**src/rtl/dlx_hazard_ctrl.sv**
```systemverilog
`default_nettype none
// ============================================================================
//  Module   : dlx_hazard_ctrl
//  Purpose  : Hazard and forwarding controller for the 5-stage DLX pipeline.
//             Tracks in-flight destination registers past ID, and each cycle
//             decides whether to stall, insert a bubble, flush, or forward.
//  Ports    : clk, reset          - clock, synchronous active-high reset
//             id_*                - decoded fields of the instruction in ID
//             branch_taken        - taken branch resolved in MEM
//             stall, bubble_id_ex - hold PC/IF-ID, zero ID/EX (combinational)
//             flush               - squash IF/ID, ID/EX, EX/MEM (combinational)
//             fwd_a, fwd_b        - EX operand source, 0 = regfile, k = entry k
//             stall_cnt           - saturating count of stall cycles
//  Revision : 1.0 - initial release
// ============================================================================
module dlx_hazard_ctrl #(
   parameter int ADDR_W = 5,
   parameter int DEPTH  = 3,
   parameter int FWD_EN = 1,
   parameter int CNT_W  = 16
) (
   input  logic              clk,
   input  logic              reset,
   input  logic              id_valid,
   input  logic [ADDR_W-1:0] id_rs,
   input  logic [ADDR_W-1:0] id_rt,
   input  logic              id_uses_rt,
   input  logic [ADDR_W-1:0] id_rd,
   input  logic              id_reg_write,
   input  logic              id_mem_read,
   input  logic              branch_taken,
   output logic              stall,
   output logic              bubble_id_ex,
   output logic              flush,
   output logic [2:0]        fwd_a,
   output logic [2:0]        fwd_b,
   output logic [CNT_W-1:0]  stall_cnt
);

   // The WB entry (e[DEPTH]) can never cause a hazard or a forward because the
   // register file is write-through, so only entries 1..DEPTH-1 are stored.
   // mem_read only matters for the load-use check on entry 1.
   localparam int LIVE = DEPTH - 1;

   logic [LIVE:1]     e_valid_q, e_valid_d;
   logic [LIVE:1]     e_rw_q,    e_rw_d;
   logic [ADDR_W-1:0] e_rd_q [1:LIVE];
   logic [ADDR_W-1:0] e_rd_d [1:LIVE];
   logic              e1_mr_q,   e1_mr_d;

   logic [2:0]        fwd_a_q, fwd_a_d;
   logic [2:0]        fwd_b_q, fwd_b_d;
   logic [CNT_W-1:0]  stall_cnt_q, stall_cnt_d;

   logic [LIVE:1]     match_a, match_b;
   logic              hazard;

   // ---------------------------------------------------------------- matching
   always_comb begin
      match_a = '0;
      match_b = '0;
      for (int k = 1; k <= LIVE; k++) begin
         if (e_valid_q[k] && e_rw_q[k] && (e_rd_q[k] != '0)) begin
            match_a[k] = (e_rd_q[k] == id_rs);
            match_b[k] = id_uses_rt && (e_rd_q[k] == id_rt);
         end
      end
   end

   // ------------------------------------------------------------------ hazard
   always_comb begin
      hazard = 1'b0;
      if (FWD_EN != 0) begin
         // Only a load in EX cannot be bypassed in time.
         hazard = id_valid && e1_mr_q && (match_a[1] || match_b[1]);
      end else begin
         hazard = id_valid && ((|match_a) || (|match_b));
      end
   end

   assign flush        = branch_taken;
   assign stall        = hazard && !branch_taken;
   assign bubble_id_ex = stall;

   // --------------------------------------------------------- forward select
   // Scan oldest to youngest so the youngest producer overwrites.
   always_comb begin
      fwd_a_d = '0;
      fwd_b_d = '0;
      if ((FWD_EN != 0) && !stall && !flush) begin
         for (int k = LIVE; k >= 1; k--) begin
            if (match_a[k]) fwd_a_d = 3'(k + 1);
            if (match_b[k]) fwd_b_d = 3'(k + 1);
         end
      end
   end

   // ------------------------------------------------------ scoreboard shift
   always_comb begin
      e_valid_d    = '0;
      e_rw_d       = '0;
      e_rd_d       = e_rd_q;
      e_valid_d[1] = id_valid && !stall && !flush;
      e_rw_d[1]    = id_reg_write;
      e_rd_d[1]    = id_rd;
      e1_mr_d      = id_mem_read;
      for (int k = 2; k <= LIVE; k++) begin
         // On flush the instruction leaving EX is squashed along with ID.
         e_valid_d[k] = e_valid_q[k-1] && !(flush && (k == 2));
         e_rw_d[k]    = e_rw_q[k-1];
         e_rd_d[k]    = e_rd_q[k-1];
      end
   end

   // ----------------------------------------------------------- stall counter
   always_comb begin
      stall_cnt_d = stall_cnt_q;
      if (stall && (stall_cnt_q != '1)) begin
         stall_cnt_d = stall_cnt_q + 1'b1;
      end
   end

   // --------------------------------------------------------------- registers
   always_ff @(posedge clk) begin
      if (reset) begin
         e_valid_q   <= '0;
         e_rw_q      <= '0;
         e1_mr_q     <= 1'b0;
         for (int k = 1; k <= LIVE; k++) begin
            e_rd_q[k] <= '0;
         end
         fwd_a_q     <= '0;
         fwd_b_q     <= '0;
         stall_cnt_q <= '0;
      end else begin
         e_valid_q   <= e_valid_d;
         e_rw_q      <= e_rw_d;
         e1_mr_q     <= e1_mr_d;
         e_rd_q      <= e_rd_d;
         fwd_a_q     <= fwd_a_d;
         fwd_b_q     <= fwd_b_d;
         stall_cnt_q <= stall_cnt_d;
      end
   end

   assign fwd_a     = fwd_a_q;
   assign fwd_b     = fwd_b_q;
   assign stall_cnt = stall_cnt_q;

endmodule
`default_nettype wire
```
**config.mk**
```make
export PLATFORM = asap7
export DESIGN_NAME = dlx_hazard_ctrl
export DESIGN_NICKNAME = d
export VERILOG_FILES = /design/src/rtl/dlx_hazard_ctrl.sv
export SDC_FILE = /design/constraint.sdc
export NUM_CORES = 1
export LEC_CHECK = 0
export ABC_AREA = 1
export BUFFER_PORTS_ARGS = -buffer_cell BUFx4_ASAP7_75t_R
export CELL_PAD_IN_SITES_DETAIL_PLACEMENT = 0
export CELL_PAD_IN_SITES_GLOBAL_PLACEMENT = 1
export CORE_ASPECT_RATIO = 1.1
export CORE_UTILIZATION = 47
export CORNER = TC
export DETAILED_ROUTE_END_ITERATION = 10
export GPL_TIMING_DRIVEN = 0
export PLACE_DENSITY = 0.9
export RECOVER_POWER = 25
export SYNTH_ARGS = -nofsm -noshare
export SYNTH_HDL_FRONTEND = slang
export SYNTH_SLANG_ARGS = --single-unit
```
**constraint.sdc**
```tcl
# times in ps, capacitances in fF
create_clock -name clk -period 580 [get_ports clk]
set_input_delay 87 -clock clk [delete_from_list [all_inputs] [get_ports clk]]
set_output_delay 87 -clock clk [all_outputs]
set_load 5 [all_outputs]
```
==> impl_metrics.env, run 1 <==
export IMPL_status="finished clean"
export IMPL_postSynthRegisterBits=35
export IMPL_timing_setup_critical_path_class="flop to output port"
export IMPL_synth_xor_xnor_area_share_pct=16.2
export IMPL_timing_hold_worst_start="id_valid"
export IMPL_fp_coreArea_sq_um=65.1
export IMPL_globalplace_congestion=0.542
export IMPL_clk_transition_reported_paths_ps=37
export IMPL_slew_headroom_pct=73.4
export IMPL_grt_pass1_wl_microns=849
export IMPL_synth_area_per_cell_sq_um=0.131
export IMPL_tightestPinTransition_ps=85.0
export IMPL_rsz0062_at_grt="false"
export IMPL_hold_path_class="input pin to flop"
export IMPL_crit_path_top_delay_cell="DFFHQNx1_ASAP7_75t_R"
export IMPL_power_mw=0.171
export IMPL_leakage_nw=36.8
export IMPL_number_of_gates_resized_after_cts=0
export IMPL_num_rows=31
export IMPL_worstPathBufferInverterCount=2
export IMPL_postCtsHoldBufs=0
export IMPL_globalRoute_totalOverflow=0
export IMPL_worstPathCellList="NAND2x1 -> OAI21x1 -> NOR2x1 -> NAND2x1 -> AOI21x1 -> BUFx2 -> BUFx4"
export IMPL_initialDrtViolationCount=27
export IMPL_cts_tree="built"
export IMPL_route_detailed_drc=0
export IMPL_dieArea_sq_um=104
export IMPL_yosysSeqAreaShare_pct=32.1
export IMPL_worst_endpoint_arrival_ps=309
export IMPL_layout_nets=316
export IMPL_setup_viol=0
export IMPL_viasPerCell=5.64
export IMPL_via_count=2015
export IMPL_setup_tns_ps=0
export IMPL_worst_path_largest_cell_delay_ps=79
export IMPL_clk_insertion_delay_late_ps=54
export IMPL_worst_setup_path_start_kind="flop"
export IMPL_globalRouteTotalUtil_pct=6.35
export IMPL_port_buffer_count=43
export IMPL_time_the_worst_path_needs_with_i_o_delays_and_setup_ps=396
export IMPL_finalCritPeriodShare_pct=68.2
export IMPL_final_layout_size_suffix_gt1_share_pct=39.7
export IMPL_io_pin_count=47
export IMPL_hpwl_microns=410
export IMPL_hold_viol_final=0
export IMPL_power_per_cell_area_mw_per_mm2=4330
export IMPL_worst_supply_voltage_drop_on_vdd_mv=1.47
export IMPL_antenna_cells=0
export IMPL_grt_max_degree=13
export IMPL_synth_cell_area_sq_um=31.8
export IMPL_root_buffer="BUFx2_ASAP7_75t_R"
export IMPL_crit_fanout=5
export IMPL_synth_compound_area_share_pct=15.5
export IMPL_worst_path_dominant_cell_family="flip-flops"
export IMPL_synth_cells=243
export IMPL_cpMostUsedCell="NAND2x1_ASAP7_75t_R"
export IMPL_drv_max_cap_violation_count=0
export IMPL_endpoint_kind="output port"
export IMPL_clock_sinks=35
export IMPL_synth_adder_area_share_pct=0
export IMPL_synthToLayoutAreaGrowth_pct=24.2
export IMPL_regToRegStartpoint="stall_cnt[0]"
export IMPL_cts_made_buffers=5
export IMPL_first_pass_iters=2
export IMPL_slew_violations=0
export IMPL_initial_standard_cell_utilization_of_the_core_pct=48.8
export IMPL_totalWireLength_microns=510
export IMPL_die_h_microns=10.6
export IMPL_synth_comb_area_leader="simple AND/OR/NAND/NOR gates"
export IMPL_clock_tree_htree_level_count=2
export IMPL_postCtsSetupBuffers=0
export IMPL_synth_distinct_cells=30
export IMPL_die_width_microns=9.84
export IMPL_avgRoutedWirePerCell_microns=1.43
export IMPL_grt_pass1_vias=1981
export IMPL_detail_route_antenna_nets=0
export IMPL_worst_clock_skew_ps=5.07
export IMPL_cp_required_ps=493
export IMPL_yosysWarnings=1
export IMPL_post_synth_and_or_nand_nor_area_fraction_pct=27.0
export IMPL_worst_setup_path_startpoint="e_rd_d[0]"
export IMPL_cts_max_path_buffers=2
export IMPL_max_freq_mhz=2530
[flip-flops by register name, indices dropped and copies added (netlist names)]
signal     count
e_rw_q         2
fwd_a          2
fwd_b          2
stall_cnt     16
e_rd_q         5
e_valid_q      2
e1_mr_q        1
e_rd_d         5
[layout make-up]
cell class / instances / area [sq um]
repair buffers: 43 / 4.39
plain buffers: 15 / 1.41
inverters: 33 / 1.46
tie cells: 2 / 0.0875
flip-flops and latches: 35 / 10.2
well taps: 62 / 1.81
multi-input cells: 159 / 18.6
fillers: 367 / 25.6
clock buffers: 8 / 1.44
[cells in the mapped netlist]
library cell	instances	share of area, %
INVx1_ASAP7_75t_R	32	4.4
OA21x2_ASAP7_75t_R	4	1.3
NOR2x2_ASAP7_75t_R	1	0.46
XOR2x2_ASAP7_75t_R	21	11
BUFx4f_ASAP7_75t_R	1	0.37
NOR3x1_ASAP7_75t_R	3	1.5
XNOR2x1_ASAP7_75t_R	1	0.55
OR4x1_ASAP7_75t_R	1	0.32
BUFx2_ASAP7_75t_R	7	1.6
NAND3x2_ASAP7_75t_R	1	0.92
INVx2_ASAP7_75t_R	1	0.18
AND4x1_ASAP7_75t_R	3	0.96
BUFx3_ASAP7_75t_R	4	1.1
NAND3x1_ASAP7_75t_R	6	3.0
AO21x1_ASAP7_75t_R	3	0.83
XNOR2x2_ASAP7_75t_R	10	5.1
TIELOx1_ASAP7_75t_R	1	0.14
BUFx6f_ASAP7_75t_R	3	1.4
NOR3x2_ASAP7_75t_R	1	0.92
AND2x2_ASAP7_75t_R	10	2.8
AND3x1_ASAP7_75t_R	7	1.9
OA22x2_ASAP7_75t_R	1	0.46
OR2x2_ASAP7_75t_R	1	0.28
NOR2x1_ASAP7_75t_R	25	6.9
AOI22x1_ASAP7_75t_R	1	0.46
OR5x1_ASAP7_75t_R	1	0.37
NAND2x1_ASAP7_75t_R	24	6.6
DFFHQNx1_ASAP7_75t_R	35	32
AOI21x1_ASAP7_75t_R	17	6.2
OAI21x1_ASAP7_75t_R	17	6.2
[routing by layer]
| metal | vias up | routed length, microns | track usage (%) |
|---|---|---|---|
| M7 | - | 0 | 0 |
| M6 | 0 | 0 | 0 |
| M5 | 0 | 26 | 2.74 |
| M4 | 27 | 36 | 2.35 |
| M3 | 90 | 241 | 12.6 |
| M2 | 1049 | 205 | 13.3 |
| M1 | 849 | - | - |
[metrics by stage]
stage	setup slack [ps]	hold WS (ps)	utilization (%)	instance area [sq um]	std cells
3_3_place_gp	213	54.9	58.4	38.0	349
3_5_place_dp	212	55.1	58.4	38.0	349
2_1_floorplan	248	53.4	-	31.8	244
6_report	184	52.1	60.6	39.4	357
5_1_grt	167	49.6	60.6	39.4	357
4_1_cts	181	51.0	60.6	39.4	357
[logic make-up (layout without fill, tap and decap cells)]
family,Yosys count,count (layout)
and+or+nand+nor,84,84
buffers and inverters,48,99
AOI/OAI and AO/OA,43,43
DFF,35,35
xor gates and xnor gates,32,32
other,1,2
[path summary, 6_finish.rpt]
check	end	slack (ps)	cells after the start
setup reg to reg	stall_cnt[5]	251	9
hold reg to reg	e_valid_q[2]	53	1
hold / removal	e_valid_q[1]	52	2
setup / recovery	stall	184	7
[report_power, final]
part | switching (mW) | total (mW) | internal, mW | leakage, nW
clock | 0.0264 | 0.0764 | 0.0501 | 2.08
combinational | 0.00936 | 0.0214 | 0.0120 | 27.0
sequential | 0.00109 | 0.0729 | 0.0718 | 7.75
[worst register-to-register path: stages, from the launching register on]
cell and delay (ps):
DFFHQNx1_ASAP7_75t_R 73, NOR2x1_ASAP7_75t_R 40, NAND3x2_ASAP7_75t_R 37, NOR3x2_ASAP7_75t_R 32, AND3x1_ASAP7_75t_R 24, BUFx3_ASAP7_75t_R 25, NOR2x2_ASAP7_75t_R 25, BUFx6f_ASAP7_75t_R 32
NAND2x1_ASAP7_75t_R 15, AOI21x1_ASAP7_75t_R 13
[placed cells by master, fill, tap and decap left out, types with 6 or more instances in the layout]
master / n
NAND3x1_ASAP7_75t_R: 6
BUFx2_ASAP7_75t_R: 12
DFFHQNx1_ASAP7_75t_R: 35
OAI21x1_ASAP7_75t_R: 17
NOR2x1_ASAP7_75t_R: 25
INVx1_ASAP7_75t_R: 32
BUFx4_ASAP7_75t_R: 43
AND2x2_ASAP7_75t_R: 10
AOI21x1_ASAP7_75t_R: 17
XOR2x2_ASAP7_75t_R: 21
XNOR2x2_ASAP7_75t_R: 10
NAND2x1_ASAP7_75t_R: 24
AND3x1_ASAP7_75t_R: 7
Power figures use the tool's default switching activity.
==> run 2: changes to the inputs <==
--- a/config.mk
+++ b/config.mk
@@ -10,11 +10,11 @@
 export CELL_PAD_IN_SITES_DETAIL_PLACEMENT = 0
 export CELL_PAD_IN_SITES_GLOBAL_PLACEMENT = 1
 export CORE_ASPECT_RATIO = 1.1
-export CORE_UTILIZATION = 47
+export CORE_UTILIZATION = 44
 export CORNER = TC
 export DETAILED_ROUTE_END_ITERATION = 10
 export GPL_TIMING_DRIVEN = 0
-export PLACE_DENSITY = 0.9
+export PLACE_DENSITY = 0.86
 export RECOVER_POWER = 25
 export SYNTH_ARGS = -nofsm -noshare
 export SYNTH_HDL_FRONTEND = slang
==> constraint.sdc (replaced) <==
# times in ps, capacitances in fF
create_clock -name clk -period 400 [get_ports clk]
set_input_delay 60 -clock clk [delete_from_list [all_inputs] [get_ports clk]]
set_output_delay 60 -clock clk [all_outputs]
set_load 5 [all_outputs]
==> impl_metrics.env, run 2 (synthesized netlist as in run 1, its figures left out) <==
export IMPL_timing_reg2reg_worst_path_depth=9
export IMPL_cp_required_ps=340
export IMPL_destination_of_the_worst_register_to_register_timing_path="stall_cnt[5]"
export IMPL_io_pin_count=47
export IMPL_via_count=1959
export IMPL_postLayoutCellArea_sq_um=38.5
export IMPL_setup_tns_ps=0
export IMPL_worstPathBufferInverterCount=3
export IMPL_cts_made_buffers=5
export IMPL_die_h_microns=10.9
export IMPL_leakage_nw=35.0
export IMPL_antenna_cells=0
export IMPL_slew_violations=0
export IMPL_postCtsHoldBufs=0
export IMPL_final_layout_size_suffix_gt1_share_pct=39.7
export IMPL_worstPathCellList="BUFx2 -> XOR2x2 -> NAND3x1 -> NOR2x1 -> NAND2x1 -> AOI21x1 -> BUFx2 -> BUFx4"
export IMPL_worst_supply_voltage_drop_on_vdd_mv=1.85
export IMPL_endpoint_kind="output port"
export IMPL_final_cell_mix="43 x BUFx4_ASAP7_75t_R, 35 x DFFHQNx1_ASAP7_75t_R, 32 x INVx1_ASAP7_75t_R, 25 x NOR2x1_ASAP7_75t_R, 24 x NAND2x1_ASAP7_75t_R"
export IMPL_initialDrtViolationCount=21
export IMPL_cts_tree="built"
export IMPL_grt_pass1_vias=1964
export IMPL_dieArea_sq_um=110
export IMPL_synthToLayoutAreaGrowth_pct=21.3
export IMPL_regToRegStartpoint="stall_cnt[0]"
export IMPL_first_pass_iters=3
export IMPL_power_per_cell_area_mw_per_mm2=5040
export IMPL_clock_sinks=35
export IMPL_power_mw=0.194
export IMPL_setup_viol=0
export IMPL_max_reg_flops=16
export IMPL_worst_clock_skew_ps=4.82
export IMPL_port_buffer_count=43
export IMPL_drv_max_cap_violation_count=0
export IMPL_hold_viol_final=0
export IMPL_regArea_sq_um=10.2
export IMPL_finish_cell_count_without_fillers=359
export IMPL_crit_fanout=6
export IMPL_setup_slack_ps=28.0
export IMPL_status="finished clean"
export IMPL_worst_setup_path_start_kind="flop"
export IMPL_rsz0062_at_grt="false"
export IMPL_root_buffer="BUFx2_ASAP7_75t_R"
export IMPL_grt_pass1_wl_microns=852
export IMPL_crit_path_top_delay_cell="DFFHQNx1_ASAP7_75t_R"
export IMPL_number_of_gates_resized_after_cts=0
export IMPL_time_the_worst_path_needs_with_i_o_delays_and_setup_ps=372
export IMPL_layout_nets=316
export IMPL_layout_cells_most_common="BUFx4_ASAP7_75t_R"
export IMPL_globalRouteTotalUtil_pct=6.00
export IMPL_worst_path_dominant_cell_family="buffers and inverters"
export IMPL_worst_endpoint_arrival_ps=312
export IMPL_totalWireLength_microns=494
export IMPL_numPlacedInstances=351
export IMPL_route_detailed_drc=0
export IMPL_fin_util_pct=55.4
export IMPL_whs_endpoint="e_valid_q[1]"
export IMPL_die_width_microns=10.1
export IMPL_clock_tree_htree_level_count=2
export IMPL_hpwl_microns=406
export IMPL_avgRoutedWirePerCell_microns=1.38
export IMPL_regToRegSetupSlack_ps=76
export IMPL_fp_coreArea_sq_um=69.5
export IMPL_grt_max_degree=11
export IMPL_tightestPinTransition_ps=84.5
export IMPL_place_area_sq_um=38.1
export IMPL_fillerInstances=383
export IMPL_worst_path_largest_cell_delay_ps=54
export IMPL_clk_transition_reported_paths_ps=30
export IMPL_timing_hold_worst_path_depth=2
export IMPL_viasPerCell=5.46
export IMPL_finalCritPeriodShare_pct=93.0
export IMPL_timing_setup_critical_path_class="flop to output port"
export IMPL_multi_input_comb_area_sq_um=18.6
export IMPL_hold_path_class="input pin to flop"
export IMPL_cpMostUsedCell="BUFx2_ASAP7_75t_R"
export IMPL_globalRoute_totalOverflow=0
export IMPL_postCtsSetupBuffers=0
export IMPL_max_freq_mhz=2690
export IMPL_slew_headroom_pct=73.6
export IMPL_cts_max_path_buffers=2
export IMPL_initial_standard_cell_utilization_of_the_core_pct=45.7
export IMPL_globalplace_congestion=0.530
export IMPL_preCtsSetupSlack_ps=78.6
export IMPL_detail_route_antenna_nets=0
export IMPL_timing_hold_worst_start="id_valid"
export IMPL_finalHoldWorstSlack_ps=29.5
export IMPL_num_rows=32
export IMPL_clk_insertion_delay_late_ps=52
[run 2: changes by cell type in the layout (fill, tap and decap cells not counted)]
cell / change
BUFx2_ASAP7_75t_R: +5
BUFx4f_ASAP7_75t_R: +1
BUFx24_ASAP7_75t_R: -2
BUFx6f_ASAP7_75t_R: -2
BUFx10_ASAP7_75t_R: -1
BUFx3_ASAP7_75t_R: -1
[run 2: worst max path at each step]
stage,startpoint,end,slack [ps],cells after the start
finish,e_rd_d[2],stall,28,8
global route,e_rd_d[1],stall,10,8
CTS,e_rd_d[0],stall,31,7
detailed placement,stall_cnt[0],stall_cnt[2],79,9
global placement,stall_cnt[0],stall_cnt[5],80,9
floorplan,stall_cnt[0],stall_cnt[0],99,9
[run 2: where the power goes]
part	total [mW]	switching, mW	internal (mW)
combinational	0.0304	0.0136	0.0168
clock	0.0581	0.0339	0.0242
sequential	0.106	0.00144	0.104
total	0.194	0.0490	0.145
[run 2: worst reg2reg max path, delay by kind of cell (launching register included)]
family | cells | stage delay, ps
AOI/OAI and AO/OA | 1 | 13
buffers and inverters | 2 | 56
DFF | 1 | 72
and+or+nand+nor | 6 | 170
[run 2: final cells by class]
type / instances / area share (%)
Buffer: 15 / 3.14
Clock buffer: 8 / 1.74
Inverter: 33 / 3.79
Multi-Input combinational cell: 159 / 48.4
Sequential cell: 35 / 26.5
Tap cell: 64 / 4.84
Tie cell: 2 / 0.227
Timing Repair Buffer: 43 / 11.4
[run 2: metal layers]
metal  routed length (microns)  global-route usage [%]  vias to the layer above
M5                          22                    2.44                        0
M2                         197                    13.0                      997
M6                           0                       0                        0
M4                          36                    2.56                       31
M7                           0                       0                        -
M1                           -                       -                      850
M3                         237                    11.4                       81
==> run 3: changes to the inputs <==
--- a/config.mk
+++ b/config.mk
@@ -16,6 +16,7 @@
 export GPL_TIMING_DRIVEN = 0
 export PLACE_DENSITY = 0.86
 export RECOVER_POWER = 25
+export SETUP_SLACK_MARGIN = 30.0
 export SYNTH_ARGS = -nofsm -noshare
 export SYNTH_HDL_FRONTEND = slang
 export SYNTH_SLANG_ARGS = --single-unit
==> impl_metrics.env, run 3 (synthesized netlist as in run 1, its figures left out) <==
export IMPL_drt_m2_wl_microns=199
export IMPL_via_count=1973
export IMPL_globalRoute_totalOverflow=0
export IMPL_fp_coreArea_sq_um=69.5
export IMPL_finalCritPeriodShare_pct=91.1
export IMPL_setup_tns_ps=0
export IMPL_root_buffer="BUFx2_ASAP7_75t_R"
export IMPL_globalRouteTotalUtil_pct=6.00
export IMPL_destination_of_the_worst_register_to_register_timing_path="stall_cnt[2]"
export IMPL_tightestPinTransition_ps=84.1
export IMPL_route_detailed_drc=0
export IMPL_die_h_microns=10.9
export IMPL_synthToLayoutAreaGrowth_pct=22.4
export IMPL_time_the_worst_path_needs_with_i_o_delays_and_setup_ps=364
export IMPL_avgRoutedWirePerCell_microns=1.37
export IMPL_drv_max_cap_violation_count=0
export IMPL_worst_endpoint_arrival_ps=304
export IMPL_layout_nets=320
export IMPL_slew_headroom_pct=73.7
export IMPL_cts_tree="built"
export IMPL_cp_required_ps=340
export IMPL_regToRegStartpoint="e_rd_d[1]"
export IMPL_timing_hold_worst_path_depth=2
export IMPL_worst_setup_path_start_kind="flop"
export IMPL_power_per_cell_area_mw_per_mm2=5000
export IMPL_worst_supply_voltage_drop_on_vdd_mv=1.85
export IMPL_antenna_cells=0
export IMPL_hold_path_class="input pin to flop"
export IMPL_final_cell_mix="43 x BUFx4_ASAP7_75t_R, 35 x DFFHQNx1_ASAP7_75t_R, 32 x INVx1_ASAP7_75t_R, 25 x NOR2x1_ASAP7_75t_R, 24 x NAND2x1_ASAP7_75t_R"
export IMPL_grt_max_degree=11
export IMPL_fin_util_pct=55.9
export IMPL_initial_standard_cell_utilization_of_the_core_pct=45.7
export IMPL_timing_hold_worst_start="id_valid"
export IMPL_initialDrtViolationCount=17
export IMPL_max_reg_flops=16
export IMPL_hold_viol_final=0
export IMPL_whs_endpoint="e_valid_q[1]"
export IMPL_route_m4_wl_microns=36
export IMPL_clk_insertion_delay_late_ps=52
export IMPL_status="finished clean"
export IMPL_place_area_sq_um=38.1
export IMPL_first_pass_iters=3
export IMPL_numPlacedInstances=351
export IMPL_postLayoutCellArea_sq_um=38.9
export IMPL_final_layout_size_suffix_gt1_share_pct=40.5
export IMPL_cts_max_path_buffers=2
export IMPL_finish_cell_count_without_fillers=363
export IMPL_postCtsHoldBufs=0
export IMPL_detailroute_wirelength_m3_microns=237
export IMPL_cts_made_buffers=5
export IMPL_die_width_microns=10.1
export IMPL_totalWireLength_microns=496
export IMPL_detail_route_antenna_nets=0
export IMPL_layout_cells_most_common="BUFx4_ASAP7_75t_R"
export IMPL_crit_fanout=6
export IMPL_dieArea_sq_um=110
export IMPL_timing_reg2reg_worst_path_depth=10
export IMPL_clock_sinks=35
export IMPL_viasPerCell=5.44
export IMPL_slew_violations=0
export IMPL_max_freq_mhz=2750
export IMPL_grt_pass1_vias=1964
export IMPL_worst_setup_path_startpoint="e_rd_d[2]"
export IMPL_clock_tree_htree_level_count=2
export IMPL_timing_setup_critical_path_class="flop to output port"
export IMPL_worst_clock_skew_ps=4.88
export IMPL_rsz0062_at_grt="false"
export IMPL_leakage_nw=35.8
export IMPL_port_buffer_count=43
export IMPL_grt_pass1_wl_microns=852
export IMPL_endpoint_kind="output port"
export IMPL_globalplace_congestion=0.530
export IMPL_io_pin_count=47
export IMPL_setup_viol=0
export IMPL_num_rows=32
export IMPL_hpwl_microns=406
export IMPL_clk_transition_reported_paths_ps=30
export IMPL_regToRegSetupSlack_ps=74
run 3: cell count changes in the layout (fill, tap and decap cells not counted), sizes merged:
cell,previous run,this run
BUF,66,70
run 3: per-stage QoR:
stage	power [mW]	setup WS (ps)	hold WS [ps]
after floorplan	0.133	99.0	53.4
after global placement	0.141	79.7	54.9
after detailed placement	0.141	78.6	54.7
after CTS	0.196	31.0	27.8
after global routing	0.199	23.9	25.3
final	0.194	35.7	29.3
run 3: worst max path at each step:
stage	to	cells after the start
after floorplan	stall_cnt[0]	9
after global placement	stall_cnt[5]	9
after detailed placement	stall_cnt[2]	9
after CTS	stall	7
after global routing	stall	8
final	stall	8
run 3: repair_timing:
item,CTS,global route
setup buffers,0,4
endpoints found under the hold margin,0,0
resized for setup,0,1
setup endpoints to repair,0,1
run 3: final cells by class:
| type | instances | area (sq um) |
|---|---|---|
| tie | 2 | 0.0875 |
| fill | 382 | 30.6 |
| buffer | 15 | 1.21 |
| timing repair buffer | 47 | 4.74 |
| inverter | 33 | 1.46 |
| sequential | 35 | 10.2 |
| clock buffer | 8 | 0.671 |
| tap | 64 | 1.87 |
| multi-input combinational | 159 | 18.6 |
run 3: layer usage:
metal  vias to the layer above  global-route usage (%)  part of all wire (%)
M2                        1005                    13.0                    40
M1                         858                       -                     -
M3                          79                    11.4                    48
M7                           -                       0                     0
M4                          31                    2.56                   7.3
M5                           0                    2.44                   4.4
M6                           0                       0                     0
run 3: critical path, stage by stage (launching register included):
cell	delay (ps)
DFFHQNx1_ASAP7_75t_R	54
BUFx2_ASAP7_75t_R	32
XOR2x2_ASAP7_75t_R	33
NAND3x1_ASAP7_75t_R	25
NOR2x1_ASAP7_75t_R	17
NAND2x1_ASAP7_75t_R	19
AOI21x1_ASAP7_75t_R	20
BUFx2_ASAP7_75t_R	24
BUFx4_ASAP7_75t_R	30
run 3: where the power goes:
group | internal (mW) | total [mW] | switching [mW]
clock network | 0.0242 | 0.0581 | 0.0339
registers | 0.104 | 0.106 | 0.00144
logic | 0.0169 | 0.0306 | 0.0136
total | 0.145 | 0.194 | 0.0489
